### config.mk
export PLATFORM = ihp-sg13g2
export DESIGN_NAME = mux_shift_reg
export DESIGN_NICKNAME = d
export VERILOG_FILES = /design/src/rtl/mux_shift_reg.sv
export SDC_FILE = /design/constraint.sdc
export NUM_CORES = 1
export LEC_CHECK = 0
export ABC_AREA = 1
export ABC_CLOCK_PERIOD_IN_PS = 2300
export BUFFER_PORTS_ARGS = -buffer_cell sg13g2_buf_2
export CAP_MARGIN = 20
export CORE_AREA = 24 24 87 90
export DETAILED_ROUTE_END_ITERATION = 16
export DIE_AREA = 0 0 111 114
export PLACE_DENSITY = 0.59
export SYNTH_ARGS = -nofsm -noshare
export SYNTH_HDL_FRONTEND = slang
export SYNTH_SLANG_ARGS = --single-unit
### constraint.sdc
create_clock -name CLK -period 2.3 [get_ports CLK]
set_input_delay 0.115 -clock CLK [delete_from_list [all_inputs] [get_ports CLK]]
set_output_delay 0.115 -clock CLK [all_outputs]
set_load 0.01 [all_outputs]
### src/rtl/mux_shift_reg.sv
// Universal shift register (hold / shift right / shift left / load) with a saturating
// shift counter and DONE flag, used as the lab's serialiser/deserialiser.

module mux2 (
    input  logic a,
    input  logic b,
    input  logic sel,
    output logic y
);
    assign y = sel ? b : a;
endmodule

module mux_shift_reg #(
    parameter  int WIDTH = 8,
    localparam int CW    = $clog2(WIDTH + 1)
) (
    input  logic             CLK,
    input  logic             RST,
    input  logic             EN,
    input  logic [1:0]       MODE,
    input  logic [WIDTH-1:0] D,
    input  logic             SIN_R,
    input  logic             SIN_L,
    output logic [WIDTH-1:0] Q,
    output logic             SOUT_R,
    output logic             SOUT_L,
    output logic [CW-1:0]    CNT,
    output logic             DONE
);
    localparam logic [CW-1:0] CNT_FULL = CW'(WIDTH);

    logic [WIDTH-1:0] shr_vec;
    logic [WIDTH-1:0] shl_vec;
    logic [WIDTH-1:0] lvl_a;
    logic [WIDTH-1:0] lvl_b;
    logic [WIDTH-1:0] q_next;
    logic [CW-1:0]    cnt_next;
    logic             done_next;
    logic             shifting;

    assign shr_vec = {SIN_R, Q[WIDTH-1:1]};
    assign shl_vec = {Q[WIDTH-2:0], SIN_L};

    // MODE[0] picks within {hold, shr} and {shl, load}; MODE[1] picks between the pairs.
    for (genvar i = 0; i < WIDTH; i++) begin : g_bit
        mux2 u_lo  (.a(Q[i]),       .b(shr_vec[i]), .sel(MODE[0]), .y(lvl_a[i]));
        mux2 u_hi  (.a(shl_vec[i]), .b(D[i]),       .sel(MODE[0]), .y(lvl_b[i]));
        mux2 u_out (.a(lvl_a[i]),   .b(lvl_b[i]),   .sel(MODE[1]), .y(q_next[i]));
    end

    assign shifting = MODE[0] ^ MODE[1];

    always_comb begin
        // NOTE: default every comb output first so no path leaves it unassigned (no latch).
        cnt_next = CNT;
        if (MODE == 2'b11) begin
            cnt_next = '0;
        end else if (shifting && (CNT != CNT_FULL)) begin
            cnt_next = CNT + CW'(1);
        end
    end

    assign done_next = (cnt_next == CNT_FULL);

    always_ff @(posedge CLK) begin
        // NOTE: state uses non-blocking assignments so every register samples pre-edge values.
        if (RST) begin
            Q    <= '0;
            CNT  <= '0;
            DONE <= 1'b0;
        end else if (EN) begin
            Q    <= q_next;
            CNT  <= cnt_next;
            DONE <= done_next;
        end
    end

    assign SOUT_R = Q[0];
    assign SOUT_L = Q[WIDTH-1];
endmodule

==> results of run 1 <==
-- logic make-up after synthesis --
kind of cell / count (synthesis)
flops: 13
xor+xnor: 2
buf+inv: 28
other cells: 1
compound gates: 34
simple gates: 24
-- cells in the mapped netlist --
| master | instances |
|---|---|
| sg13g2_and2_1 | 1 |
| sg13g2_buf_2 | 2 |
| sg13g2_a22oi_1 | 8 |
| sg13g2_nand2b_1 | 2 |
| sg13g2_nor2_1 | 4 |
| sg13g2_dfrbpq_1 | 13 |
| sg13g2_a21oi_2 | 1 |
| sg13g2_o21ai_1 | 4 |
| sg13g2_buf_1 | 9 |
| sg13g2_a21oi_1 | 13 |
| sg13g2_nand3_1 | 3 |
| sg13g2_a221oi_1 | 8 |
| sg13g2_nand2_1 | 8 |
| sg13g2_inv_1 | 16 |
| sg13g2_nand2_2 | 2 |
| sg13g2_xnor2_1 | 1 |
| sg13g2_tiehi | 1 |
| sg13g2_nor2_2 | 3 |
| sg13g2_xor2_1 | 1 |
| sg13g2_nor2b_1 | 1 |
| sg13g2_buf_4 | 1 |
-- routing by layer --
layer	global-route usage	wire (um)	vias to the layer above
Metal5	0	0	-
Metal4	0	96	0
Metal3	0.0594	1500	21
Metal2	0.0929	1700	353
Metal1	-	-	414
-- power breakdown --
part | switching, mW | internal (mW)
logic | 0.0377 | 0.0299
clock network | 0.0473 | 0.0276
registers | 0.00982 | 0.319
-- worst max path at each step --
stage	endpoint	slack, ns	depth (start not counted)
after floorplan	DONE$_SDFFE_PP0P_	1.45	8
after global placement	Q[2]$_SDFFE_PP0P_	1.29	6
after detailed placement	Q[1]$_SDFFE_PP0P_	1.26	6
after CTS	DONE$_SDFFE_PP0P_	1.33	8
after global routing	CNT[3]$_SDFFE_PP0P_	1.26	8
final	DONE$_SDFFE_PP0P_	1.33	8
-- registers in the layout, summed over array words and instances, names as in the netlist --
| name | count |
|---|---|
| Q | 8 |
| CNT | 4 |
| DONE | 1 |
-- worst max-delay path, stage by stage, from the launching register on --
cell and delay, ns:
sg13g2_dfrbpq_1 0.26, sg13g2_nand2_1 0.08, sg13g2_inv_1 0.05, sg13g2_nand3_1 0.14
sg13g2_nand2_1 0.07, sg13g2_nand2_2 0.05, sg13g2_nor2_2 0.08, sg13g2_nand2_2 0.07
sg13g2_a21oi_2 0.06
-- area by class of cell --
| cell class | instances | area, um^2 |
|---|---|---|
| Clock inverter | 1 | 5.44 |
| Multi-Input combinational cell | 60 | 606 |
| Timing Repair Buffer | 34 | 299 |
| Inverter | 16 | 87.1 |
| Clock buffer | 3 | 27.2 |
| Fill cell | 250 | 2050 |
| Tie cell | 13 | 94.3 |
| Sequential cell | 13 | 637 |
-- through the flow --
step / hold slack (ns) / instance area [um^2]
2_1_floorplan: 0.247 / 1520
3_3_place_gp: 0.264 / 1720
3_5_place_dp: 0.263 / 1720
4_1_cts: 0.0680 / 1760
5_1_grt: 0.0553 / 1760
6_report: 0.0756 / 1760
==> reports/summary.log, run 1 <==
[yosys] top cells by area in the synthesized netlist sg13g2_dfrbpq_1 (44%), sg13g2_a21oi_1 (8.2%), sg13g2_a221oi_1 (8.1%)
[grt] initial antenna violation count 0
[detailed_routing] total detailed-routing wirelength 3300 um
[layout] commonest cells after routing, fill and taps aside sg13g2_buf_2 (32), sg13g2_inv_1 (17), sg13g2_dfrbpq_1 (13), sg13g2_tiehi (13), sg13g2_a21oi_1 (13)
[detailed_routing] DRC violations left 0
[layout] Area Growth Syn to Fin 22.4%
[timing] Setup TNS 0 ns
[detailed_routing] drt first pass iters 4
[timing] fin crit share 0.421
[hold_path] origin of the worst min-delay path RST
[yosys] post-synthesis compound-gate area fraction 0.259
[detailed_routing] DRC violation total after the first TritonRoute iteration 66
[timing] fin worst setup slack 1.33 ns
[detailed_routing] Antenna Violating Nets Remaining 0
[yosys] library cell occupying the most area in the post-synthesis netlist sg13g2_dfrbpq_1
[yosys] netlist area before placement 1440 um^2
[timing] final count of negative-setup-slack endpoints 0
[clock_network] worst-skew pair later-pin latency 0.17 ns
[timing] slew of the pin with the lowest slew margin 0.164 ns
[layout] number of diodes 0
[worst_setup_path] Worst Setup End Kind flip-flop
[timing] endpoints failing hold 0
[worst_setup_path] worst reg2reg startpoint CNT[1]$_SDFFE_PP0P_
[hold_path] Hold EP DONE$_SDFFE_PP0P_
[layout] fraction of layout cells with a size suffix above 1 0.271
[grt] first-pass GRT wire length 5120 um
[yosys] synthesized-area fraction occupied by xor and xnor cells 0.0202
[yosys] count of distinct cell types in the synthesized netlist 21
[clock_network] TritonCTS clock tree done
[clock_network] maximum number of buffers from clock root to sink 2
[worst_setup_path] worst r2r path cells 8
[outcome] run status complete, no violations
[place] estimated wirelength of the detail-placed design 2700 um
[yosys] number of instances in the synthesized netlist 102
[grt] remaining global-route overflow 0
[timing] setup repair after global routing missed its margin false
[worst_setup_path] data required time at the worst endpoint 2.36 ns
[power_and_ir_drop] cell area power density 268 nW/um^2
[clock_network] number of buffers added for setup after CTS 0
[layout] most frequent standard cell in the layout excluding fill and tap cells sg13g2_buf_2
[grt] pin count of the biggest net entering global routing 9
[power_and_ir_drop] largest voltage drop on the vdd net 3.77 mV
[die] die span in x 111 um
[die] Tapcell Cnt 0
[layout] count of non-filler cells in the finished layout 140
[hold_path] Hold WC Path Type input pin to flip-flop
[power_and_ir_drop] total leakage power 133 nW
[place] cell count after placement 136
[timing] Max transition margin 0.935
[yosys] share of the synthesized area in the top cell type 0.444
[worst_setup_path] critical path class flip-flop to flip-flop
[yosys] share of cell area taken by muxes after synthesis 0
[timing] pins over their fanout limit 0
[yosys] dominant combinational cell family by area after synthesis compound AO/OA/AOI/OAI gates
[worst_setup_path] Critical Path Source CNT[1]$_SDFFE_PP0P_
[die] area of the core 3800 um^2
[layout] Util after Layout 0.462
[timing] maximum clock frequency 1.03 GHz
[place] Final Wtd Congestion 0.535
[yosys] Yosys warning total 1
[detailed_routing] post-detailed-route via-to-cell ratio 5.63
[place] input/output buffers 29
[clock_network] clock-pin slew of the registers on the worst-case setup and hold paths 0.08 ns
[clock_network] number of hold buffers added after cts 0
[detailed_routing] via count of the routed design 788
[clock_network] cts bufs inserted 3
[worst_setup_path] slack of the worst reg-to-reg path 1.33 ns
[die] Core Rows 16
[worst_setup_path] largest driver fanout on the critical path 5
[worst_setup_path] endpoint of the worst-slack reg-to-reg timing path DONE$_SDFFE_PP0P_
[clock_network] Post-CTS Resized 0
[die] die span in y 114 um
[timing] shortest period the worst path allows 0.969 ns
[layout] Layout Nets 156
[timing] max-slew violation total from the final report 0
[clock_network] Root Buffer sg13g2_buf_2
[timing] worst clock skew 0.000860 ns
[die] number of I/O pins 30
[power_and_ir_drop] total power of the final layout 0.471 mW
[grt] global-route usage over all layers 0.0370
[place] dpl ws 1.26 ns
[clock_network] Max H-tree Level 1
[yosys] synthesized flop and latch total 13
[job] # Max-Cap Violations 0
[yosys] sequential element share of the synthesized area 0.444
[worst_setup_path] Data arrival, critical path 1.03 ns
[yosys] average cell area after synthesis 14.1 um^2
[yosys] simple-gate area share of the yosys netlist 0.143
[worst_setup_path] startpoint type of the worst setup path flip-flop
[grt] via count of the first global-routing pass 802
[die] effective utilization at floorplan 0.377
[detailed_routing] Routed wire per std cell 23.5 um
[die] area of the die 12700 um^2
[hold_path] WHS Path Cells 2
[clock_network] total clock sinks 13
(Power assumes the default switching activity.)
==> run 2, diff against run 1 <==
--- a/config.mk
+++ b/config.mk
@@ -6,13 +6,13 @@
 export NUM_CORES = 1
 export LEC_CHECK = 0
 export ABC_AREA = 1
-export ABC_CLOCK_PERIOD_IN_PS = 2300
+export ABC_CLOCK_PERIOD_IN_PS = 800
 export BUFFER_PORTS_ARGS = -buffer_cell sg13g2_buf_2
 export CAP_MARGIN = 20
 export CORE_AREA = 24 24 87 90
 export DETAILED_ROUTE_END_ITERATION = 16
 export DIE_AREA = 0 0 111 114
-export PLACE_DENSITY = 0.59
+export PLACE_DENSITY = 0.61
 export SYNTH_ARGS = -nofsm -noshare
 export SYNTH_HDL_FRONTEND = slang
 export SYNTH_SLANG_ARGS = --single-unit
==> constraint.sdc (replaced) <==
create_clock -name CLK -period 0.8 [get_ports CLK]
set_input_delay 0.04 -clock CLK [delete_from_list [all_inputs] [get_ports CLK]]
set_output_delay 0.04 -clock CLK [all_outputs]
set_load 0.01 [all_outputs]
==> reports/summary.log, run 2 (synthesis results as in run 1) <==
[outcome] run status finished with violations [was complete, no violations]
[outcome] failing checks setup timing
[timing] shortest period the worst path allows 0.831 ns [was 0.969 ns]
[die] Tapcell Cnt 0 [unchanged]
[worst_setup_path] data required time at the worst endpoint 0.85 ns [was 2.36 ns]
[clock_network] number of hold buffers added after cts 0 [unchanged]
[power_and_ir_drop] total leakage power 128 nW [was 133 nW]
[place] cell count after placement 148 [was 136]
[hold_path] WHS Path Cells 2 [unchanged]
[layout] Area Growth Syn to Fin 32.2% [was 22.4%]
[place] input/output buffers 29 [unchanged]
[timing] final count of negative-setup-slack endpoints 3 [was 0]
[place] Final Wtd Congestion 0.535 [about the same]
[layout] Biggest register Q [unchanged]
[detailed_routing] via count of the routed design 819 [was 788]
[power_and_ir_drop] total power of the final layout 1.39 mW [was 0.471 mW]
[grt] pin count of the biggest net entering global routing 9 [unchanged]
[power_and_ir_drop] combinational share of power 0.166 [was 0.143]
[grt] global-route usage over all layers 0.0376 [was 0.0370]
[worst_setup_path] startpoint type of the worst setup path flip-flop [unchanged]
[layout] Util after Layout 0.499 [was 0.462]
[worst_setup_path] largest driver fanout on the critical path 3 [was 5]
[clock_network] maximum number of buffers from clock root to sink 2 [unchanged]
[timing] endpoints failing hold 0 [unchanged]
[layout] flip-flop count of the largest register after layout 8 [unchanged]
[power_and_ir_drop] clock power share 0.156 [was 0.159]
[clock_network] Root Buffer sg13g2_buf_2 [unchanged]
[timing] Setup TNS -0.0535 ns [was 0 ns]
[timing] maximum clock frequency 1.20 GHz [was 1.03 GHz]
[layout] FILL cells 235 [was 250]
[timing] Max transition margin 0.930 [was 0.935]
[layout] commonest cells after routing, fill and taps aside sg13g2_buf_2 (34), sg13g2_buf_1 (16), sg13g2_inv_1 (15), sg13g2_tiehi (13), sg13g2_a21oi_1 (13) [was sg13g2_buf_2 (32), sg13g2_inv_1 (17), sg13g2_dfrbpq_1 (13), sg13g2_tiehi (13), sg13g2_a21oi_1 (13)]
[timing] worst clock skew 0.00577 ns [was 0.000860 ns]
[clock_network] total clock sinks 13 [unchanged]
[layout] number of diodes 0 [unchanged]
[clock_network] TritonCTS clock tree done [unchanged]
[layout] count of non-filler cells in the finished layout 154 [was 140]
[place] instance area at placement 1840 um^2 [was 1720 um^2]
[timing] slew of the pin with the lowest slew margin 0.176 ns [was 0.164 ns]
[hold_path] Hold WC Path Type input pin to flip-flop [unchanged]
[worst_setup_path] Worst Setup End Kind flip-flop [unchanged]
[clock_network] cts bufs inserted 3 [unchanged]
[power_and_ir_drop] total internal power 1.11 mW [was 0.376 mW]
[timing] pins over their fanout limit 0 [unchanged]
[timing] final worst hold slack 0.0311 ns [was 0.0756 ns]
[detailed_routing] total detailed-routing wirelength 3350 um [was 3300 um]
[layout] Layout Nets 170 [was 156]
[clock_network] clock-pin slew of the registers on the worst-case setup and hold paths 0.08 ns [about the same]
[timing] setup repair after global routing missed its margin true [was false]
[worst_setup_path] worst r2r path cells 8 [unchanged]
[die] die span in y 114 um [unchanged]
[timing] max-slew violation total from the final report 0 [unchanged]
[timing] fin crit share 1.04 [was 0.421]
[die] effective utilization at floorplan 0.377 [unchanged]
[power_and_ir_drop] cell area power density 734 nW/um^2 [was 268 nW/um^2]
[die] area of the die 12700 um^2 [unchanged]
[die] Core Rows 16 [unchanged]
[clock_network] worst-skew pair later-pin latency 0.17 ns [about the same]
[power_and_ir_drop] largest voltage drop on the vdd net 2.08 mV [was 3.77 mV]
[detailed_routing] DRC violation total after the first TritonRoute iteration 36 [was 66]
[detailed_routing] drt first pass iters 4 [unchanged]
[grt] first-pass GRT wire length 5100 um [was 5120 um]
[place] estimated wirelength of the detail-placed design 2760 um [was 2700 um]
[grt] remaining global-route overflow 0 [unchanged]
[worst_setup_path] Data arrival, critical path 0.89 ns [was 1.03 ns]
[layout] fraction of layout cells with a size suffix above 1 0.318 [was 0.271]
[detailed_routing] Routed wire per std cell 21.7 um [was 23.5 um]
[power_and_ir_drop] switching pwr 0.284 mW [was 0.0949 mW]
[power_and_ir_drop] part of the total power dissipated in sequential elements 0.678 [was 0.697]
[die] number of I/O pins 30 [unchanged]
[grt] via count of the first global-routing pass 817 [was 802]
[detailed_routing] post-detailed-route via-to-cell ratio 5.32 [was 5.63]
[place] dpl ws -0.0555 ns [was 1.26 ns]
[die] area of the core 3800 um^2 [unchanged]
[layout] biggest regs Q: 8 flops, CNT: 4 flops, DONE: 1 flops [unchanged]
[timing] fin worst setup slack -0.0314 ns [was 1.33 ns]
[layout] most frequent standard cell in the layout excluding fill and tap cells sg13g2_buf_2 [unchanged]
[layout] Post-Layout Inst Area 1900 um^2 [was 1760 um^2]
[detailed_routing] Antenna Violating Nets Remaining 0 [unchanged]
[grt] initial antenna violation count 0 [unchanged]
[detailed_routing] DRC violations left 0 [unchanged]
[die] die span in x 111 um [unchanged]
[worst_setup_path] critical path class flip-flop to flip-flop [unchanged]
[power_and_ir_drop] Switching Share 0.204 [was 0.201]
[job] # Max-Cap Violations 0 [unchanged]
[clock_network] Max H-tree Level 1 [unchanged]
-- run 2: changes by cell type in the layout (fill, tap and decap cells not counted) --
cell,delta
sg13g2_nor2b_2,+1
sg13g2_inv_2,+2
sg13g2_nor2_2,+1
sg13g2_inv_1,-2
sg13g2_buf_8,+1
sg13g2_buf_1,+11
sg13g2_nor2b_1,-1
sg13g2_dfrbpq_2,+3
sg13g2_dfrbpq_1,-3
sg13g2_nor2_1,-1
sg13g2_nand2_2,+1
sg13g2_nand2_1,-1
sg13g2_buf_2,+2
-- run 2: power groups by stage --
| stage | clock network (mW) | logic, mW | registers, mW |
|---|---|---|---|
| floorplan | 0 | 0.123 | 0.961 |
| global placement | 0 | 0.222 | 0.962 |
| detailed placement | 0 | 0.226 | 0.964 |
| CTS | 0.230 | 0.233 | 0.943 |
| global route | 0.252 | 0.259 | 0.946 |
| finish | 0.217 | 0.231 | 0.945 |
-- run 2: final timing paths --
check / slack [ns] / to / from
max: -0.03 / DONE$_SDFFE_PP0P_ / CNT[0]$_SDFFE_PP0P_
min: 0.03 / Q[3]$_SDFFE_PP0P_ / RST
max reg2reg: -0.03 / DONE$_SDFFE_PP0P_ / CNT[0]$_SDFFE_PP0P_
min reg2reg: 0.33 / DONE$_SDFFE_PP0P_ / DONE$_SDFFE_PP0P_
-- run 2: cell type report --
cell class / instances / area [um^2] / area share
tie: 13 / 94.3 / 0.0497
inverter: 16 / 90.7 / 0.0478
sequential: 13 / 642 / 0.338
timing repair buffer: 48 / 421 / 0.222
clock buffer: 3 / 27.2 / 0.0143
multi-input combinational: 60 / 617 / 0.325
clock inverter: 1 / 5.44 / 0.00287
-- run 2: per-layer routing --
metal / global-route usage / up-vias / routed length (um) / part of all wire
Metal5: 0 / - / 0 / 0
Metal4: 0 / 0 / 42 / 0.013
Metal3: 0.0639 / 16 / 1540 / 0.46
Metal2: 0.0895 / 358 / 1770 / 0.53
Metal1: - / 445 / - / -
-- run 2: repair_timing --
action                     in CTS  in global routing
resized for setup               2                  1
pin swaps                       5                  2
setup buffers                   2                  0
setup endpoints to repair       3                  5
-- run 2: worst max-delay path: stages, from the launching register on --
cell and delay [ns]:
sg13g2_dfrbpq_2 0.22, sg13g2_nand2_2 0.05, sg13g2_inv_2 0.03, sg13g2_nand3_1 0.12
sg13g2_nand2_1 0.07, sg13g2_nand2_2 0.05, sg13g2_nor2_2 0.07, sg13g2_nand2_2 0.05
sg13g2_a21oi_2 0.05
==> run 3, diff against run 2 <==
--- a/config.mk
+++ b/config.mk
@@ -8,11 +8,14 @@
 export ABC_AREA = 1
 export ABC_CLOCK_PERIOD_IN_PS = 800
 export BUFFER_PORTS_ARGS = -buffer_cell sg13g2_buf_2
-export CAP_MARGIN = 20
-export CORE_AREA = 24 24 87 90
+export CAP_MARGIN = 40
+export CELL_PAD_IN_SITES_DETAIL_PLACEMENT = 0
+export CELL_PAD_IN_SITES_GLOBAL_PLACEMENT = 2
+export CORE_ASPECT_RATIO = 0.75
+export CORE_MARGIN = 24
+export CORE_UTILIZATION = 27
 export DETAILED_ROUTE_END_ITERATION = 16
-export DIE_AREA = 0 0 111 114
-export PLACE_DENSITY = 0.61
+export PLACE_DENSITY = 0.73
 export SYNTH_ARGS = -nofsm -noshare
 export SYNTH_HDL_FRONTEND = slang
 export SYNTH_SLANG_ARGS = --single-unit
==> reports/summary.log, run 3 (synthesis results as in run 1) <==
[outcome] run status finished with violations [unchanged]
[outcome] failing checks setup timing [unchanged]
[power_and_ir_drop] cell area power density 767 nW/um^2 [was 734 nW/um^2]
[layout] biggest regs Q: 8 flops, CNT: 4 flops, DONE: 1 flops [unchanged]
[clock_network] worst-skew pair later-pin latency 0.18 ns [was 0.17 ns]
[detailed_routing] Routed wire per std cell 22.7 um [was 21.7 um]
[timing] fin worst setup slack -0.0800 ns [was -0.0314 ns]
[timing] max-slew violation total from the final report 0 [unchanged]
[timing] worst clock skew 0.00308 ns [was 0.00577 ns]
[job] # Max-Cap Violations 0 [unchanged]
[detailed_routing] DRC violation total after the first TritonRoute iteration 59 [was 36]
[die] effective utilization at floorplan 0.282 [was 0.377]
[layout] Area Growth Syn to Fin 33.0% [was 32.2%]
[detailed_routing] DRC violations left 0 [unchanged]
[worst_setup_path] data required time at the worst endpoint 0.86 ns [was 0.85 ns]
[die] Tapcell Cnt 0 [unchanged]
[worst_setup_path] Worst Setup End Kind flip-flop [unchanged]
[detailed_routing] via count of the routed design 816 [was 819]
[timing] slew of the pin with the lowest slew margin 0.180 ns [was 0.176 ns]
[timing] pins over their fanout limit 0 [unchanged]
[layout] Biggest register Q [unchanged]
[layout] fraction of layout cells with a size suffix above 1 0.325 [was 0.318]
[layout] commonest cells after routing, fill and taps aside sg13g2_buf_2 (33), sg13g2_inv_1 (16), sg13g2_buf_1 (14), sg13g2_tiehi (13), sg13g2_a21oi_1 (13) [was sg13g2_buf_2 (34), sg13g2_buf_1 (16), sg13g2_inv_1 (15), sg13g2_tiehi (13), sg13g2_a21oi_1 (13)]
[layout] Util after Layout 0.376 [was 0.499]
[power_and_ir_drop] total leakage power 200 nW [was 128 nW]
[worst_setup_path] critical path, cell by cell nand2_2 > inv_2 > nand3_1 > nand2_1 > nand2_2 > nor2_2 > nand2_2 > a21oi_2 [unchanged]
[grt] initial antenna violation count 0 [unchanged]
[grt] first-pass GRT wire length 5370 um [was 5100 um]
[layout] number of diodes 0 [unchanged]
[die] area of the die 14700 um^2 [was 12700 um^2]
[power_and_ir_drop] largest voltage drop on the vdd net 5.09 mV [was 2.08 mV]
[place] dpl ws -0.0819 ns [was -0.0555 ns]
[worst_setup_path] critical path class flip-flop to flip-flop [unchanged]
[clock_network] maximum number of buffers from clock root to sink 2 [unchanged]
[timing] shortest period the worst path allows 0.880 ns [was 0.831 ns]
[die] area of the core 5080 um^2 [was 3800 um^2]
[detailed_routing] Antenna Violating Nets Remaining 0 [unchanged]
[grt] via count of the first global-routing pass 863 [was 817]
[power_and_ir_drop] total power of the final layout 1.46 mW [was 1.39 mW]
[timing] final count of negative-setup-slack endpoints 2 [was 3]
[clock_network] clock-pin slew of the registers on the worst-case setup and hold paths 0.05 ns [was 0.08 ns]
[detailed_routing] total detailed-routing wirelength 3500 um [was 3350 um]
[layout] flip-flop count of the largest register after layout 8 [unchanged]
[hold_path] Hold WC Path Type input pin to flip-flop [unchanged]
[clock_network] number of hold buffers added after cts 0 [unchanged]
[timing] maximum clock frequency 1.14 GHz [was 1.20 GHz]
[worst_setup_path] highest cell delay on the worst timing path 0.21 ns [was 0.22 ns]
[clock_network] Max H-tree Level 1 [unchanged]
[grt] remaining global-route overflow 0 [unchanged]
[layout] most frequent standard cell in the layout excluding fill and tap cells sg13g2_buf_2 [unchanged]
[die] number of I/O pins 30 [unchanged]
[timing] final worst hold slack 0.0507 ns [was 0.0311 ns]
[clock_network] total clock sinks 13 [unchanged]
[worst_setup_path] master of the slowest instance on the critical path sg13g2_dfrbpq_2 [unchanged]
[clock_network] cts bufs inserted 3 [unchanged]
[detailed_routing] post-detailed-route via-to-cell ratio 5.30 [was 5.32]
[timing] Max transition margin 0.928 [was 0.930]
[worst_setup_path] CP most frequent cell sg13g2_nand2_2 [unchanged]
[worst_setup_path] startpoint type of the worst setup path flip-flop [unchanged]
[layout] Layout Nets 170 [unchanged]
[worst_setup_path] Data arrival, critical path 0.94 ns [was 0.89 ns]
[worst_setup_path] largest driver fanout on the critical path 4 [was 3]
[timing] setup repair after global routing missed its margin true [unchanged]
[timing] fin crit share 1.10 [was 1.04]
[grt] pin count of the biggest net entering global routing 9 [unchanged]
[grt] global-route usage over all layers 0.0328 [was 0.0376]
[place] input/output buffers 29 [unchanged]
[place] Final Wtd Congestion 0.502 [was 0.535]
[die] die span in y 111 um [was 114 um]
[timing] endpoints failing hold 0 [unchanged]
[die] Core Rows 16 [unchanged]
[place] estimated wirelength of the detail-placed design 2860 um [was 2760 um]
[clock_network] Root Buffer sg13g2_buf_4 [was sg13g2_buf_2]
[die] die span in x 132 um [was 111 um]
[detailed_routing] drt first pass iters 4 [unchanged]
[clock_network] TritonCTS clock tree done [unchanged]
==> run 3: layout make-up <==
| type | instances | area (um^2) |
|---|---|---|
| inverter | 16 | 88.9 |
| timing repair buffer | 48 | 415 |
| tie | 13 | 94.3 |
| clock buffer | 3 | 43.5 |
| multi-input combinational | 60 | 621 |
| clock inverter | 1 | 5.44 |
| sequential | 13 | 640 |
| fill | 359 | 3170 |
==> run 3: what timing repair did <==
action	CTS	global route
setup buffers	2	0
setup endpoints to repair	2	4
endpoints found under the hold margin	0	0
pin swaps	1	4
resized for setup	0	2
==> run 3: final timing paths <==
| check | startpoint | slack, ns | cells past startpoint | end |
|---|---|---|---|---|
| setup / recovery | CNT[0]$_SDFFE_PP0P_ | -0.08 | 8 | DONE$_SDFFE_PP0P_ |
| hold / removal | RST | 0.05 | 2 | DONE$_SDFFE_PP0P_ |
| setup reg to reg | CNT[0]$_SDFFE_PP0P_ | -0.08 | 8 | DONE$_SDFFE_PP0P_ |
| hold reg to reg | DONE$_SDFFE_PP0P_ | 0.32 | 2 | DONE$_SDFFE_PP0P_ |
==> run 3: worst max-delay path: cells and delay by family (launching register included) <==
family	cells	cell delay, ns
AO/OA/AOI/OAI	1	0.05
buffers and inverters	1	0.04
flip-flops	1	0.21
AND/OR/NAND/NOR	6	0.46
==> run 3: through the flow <==
stage                     setup TNS, ns  std cells  cell area (um^2)
after detailed placement         -0.179        148              1840
final                            -0.141        154              1910
after CTS                        -0.130        154              1900
after floorplan                       0        114              1530
after global routing             -0.368        154              1910
after global placement           -0.164        148              1840
==> run 3: report_power, final <==
part	internal, mW	switching [mW]	total, mW
clock network	0.142	0.143	0.286
registers	0.926	0.0257	0.952
logic	0.106	0.122	0.228
total	1.17	0.291	1.46
==> run 3: layer usage <==
| metal | share of wire | track usage | wire length, um | vias to the layer above |
|---|---|---|---|---|
| Metal1 | - | - | - | 444 |
| Metal2 | 0.53 | 0.0783 | 1860 | 364 |
| Metal3 | 0.46 | 0.0555 | 1620 | 8 |
| Metal4 | 0.0066 | 0 | 23 | 0 |
| Metal5 | 0 | 0 | 0 | - |
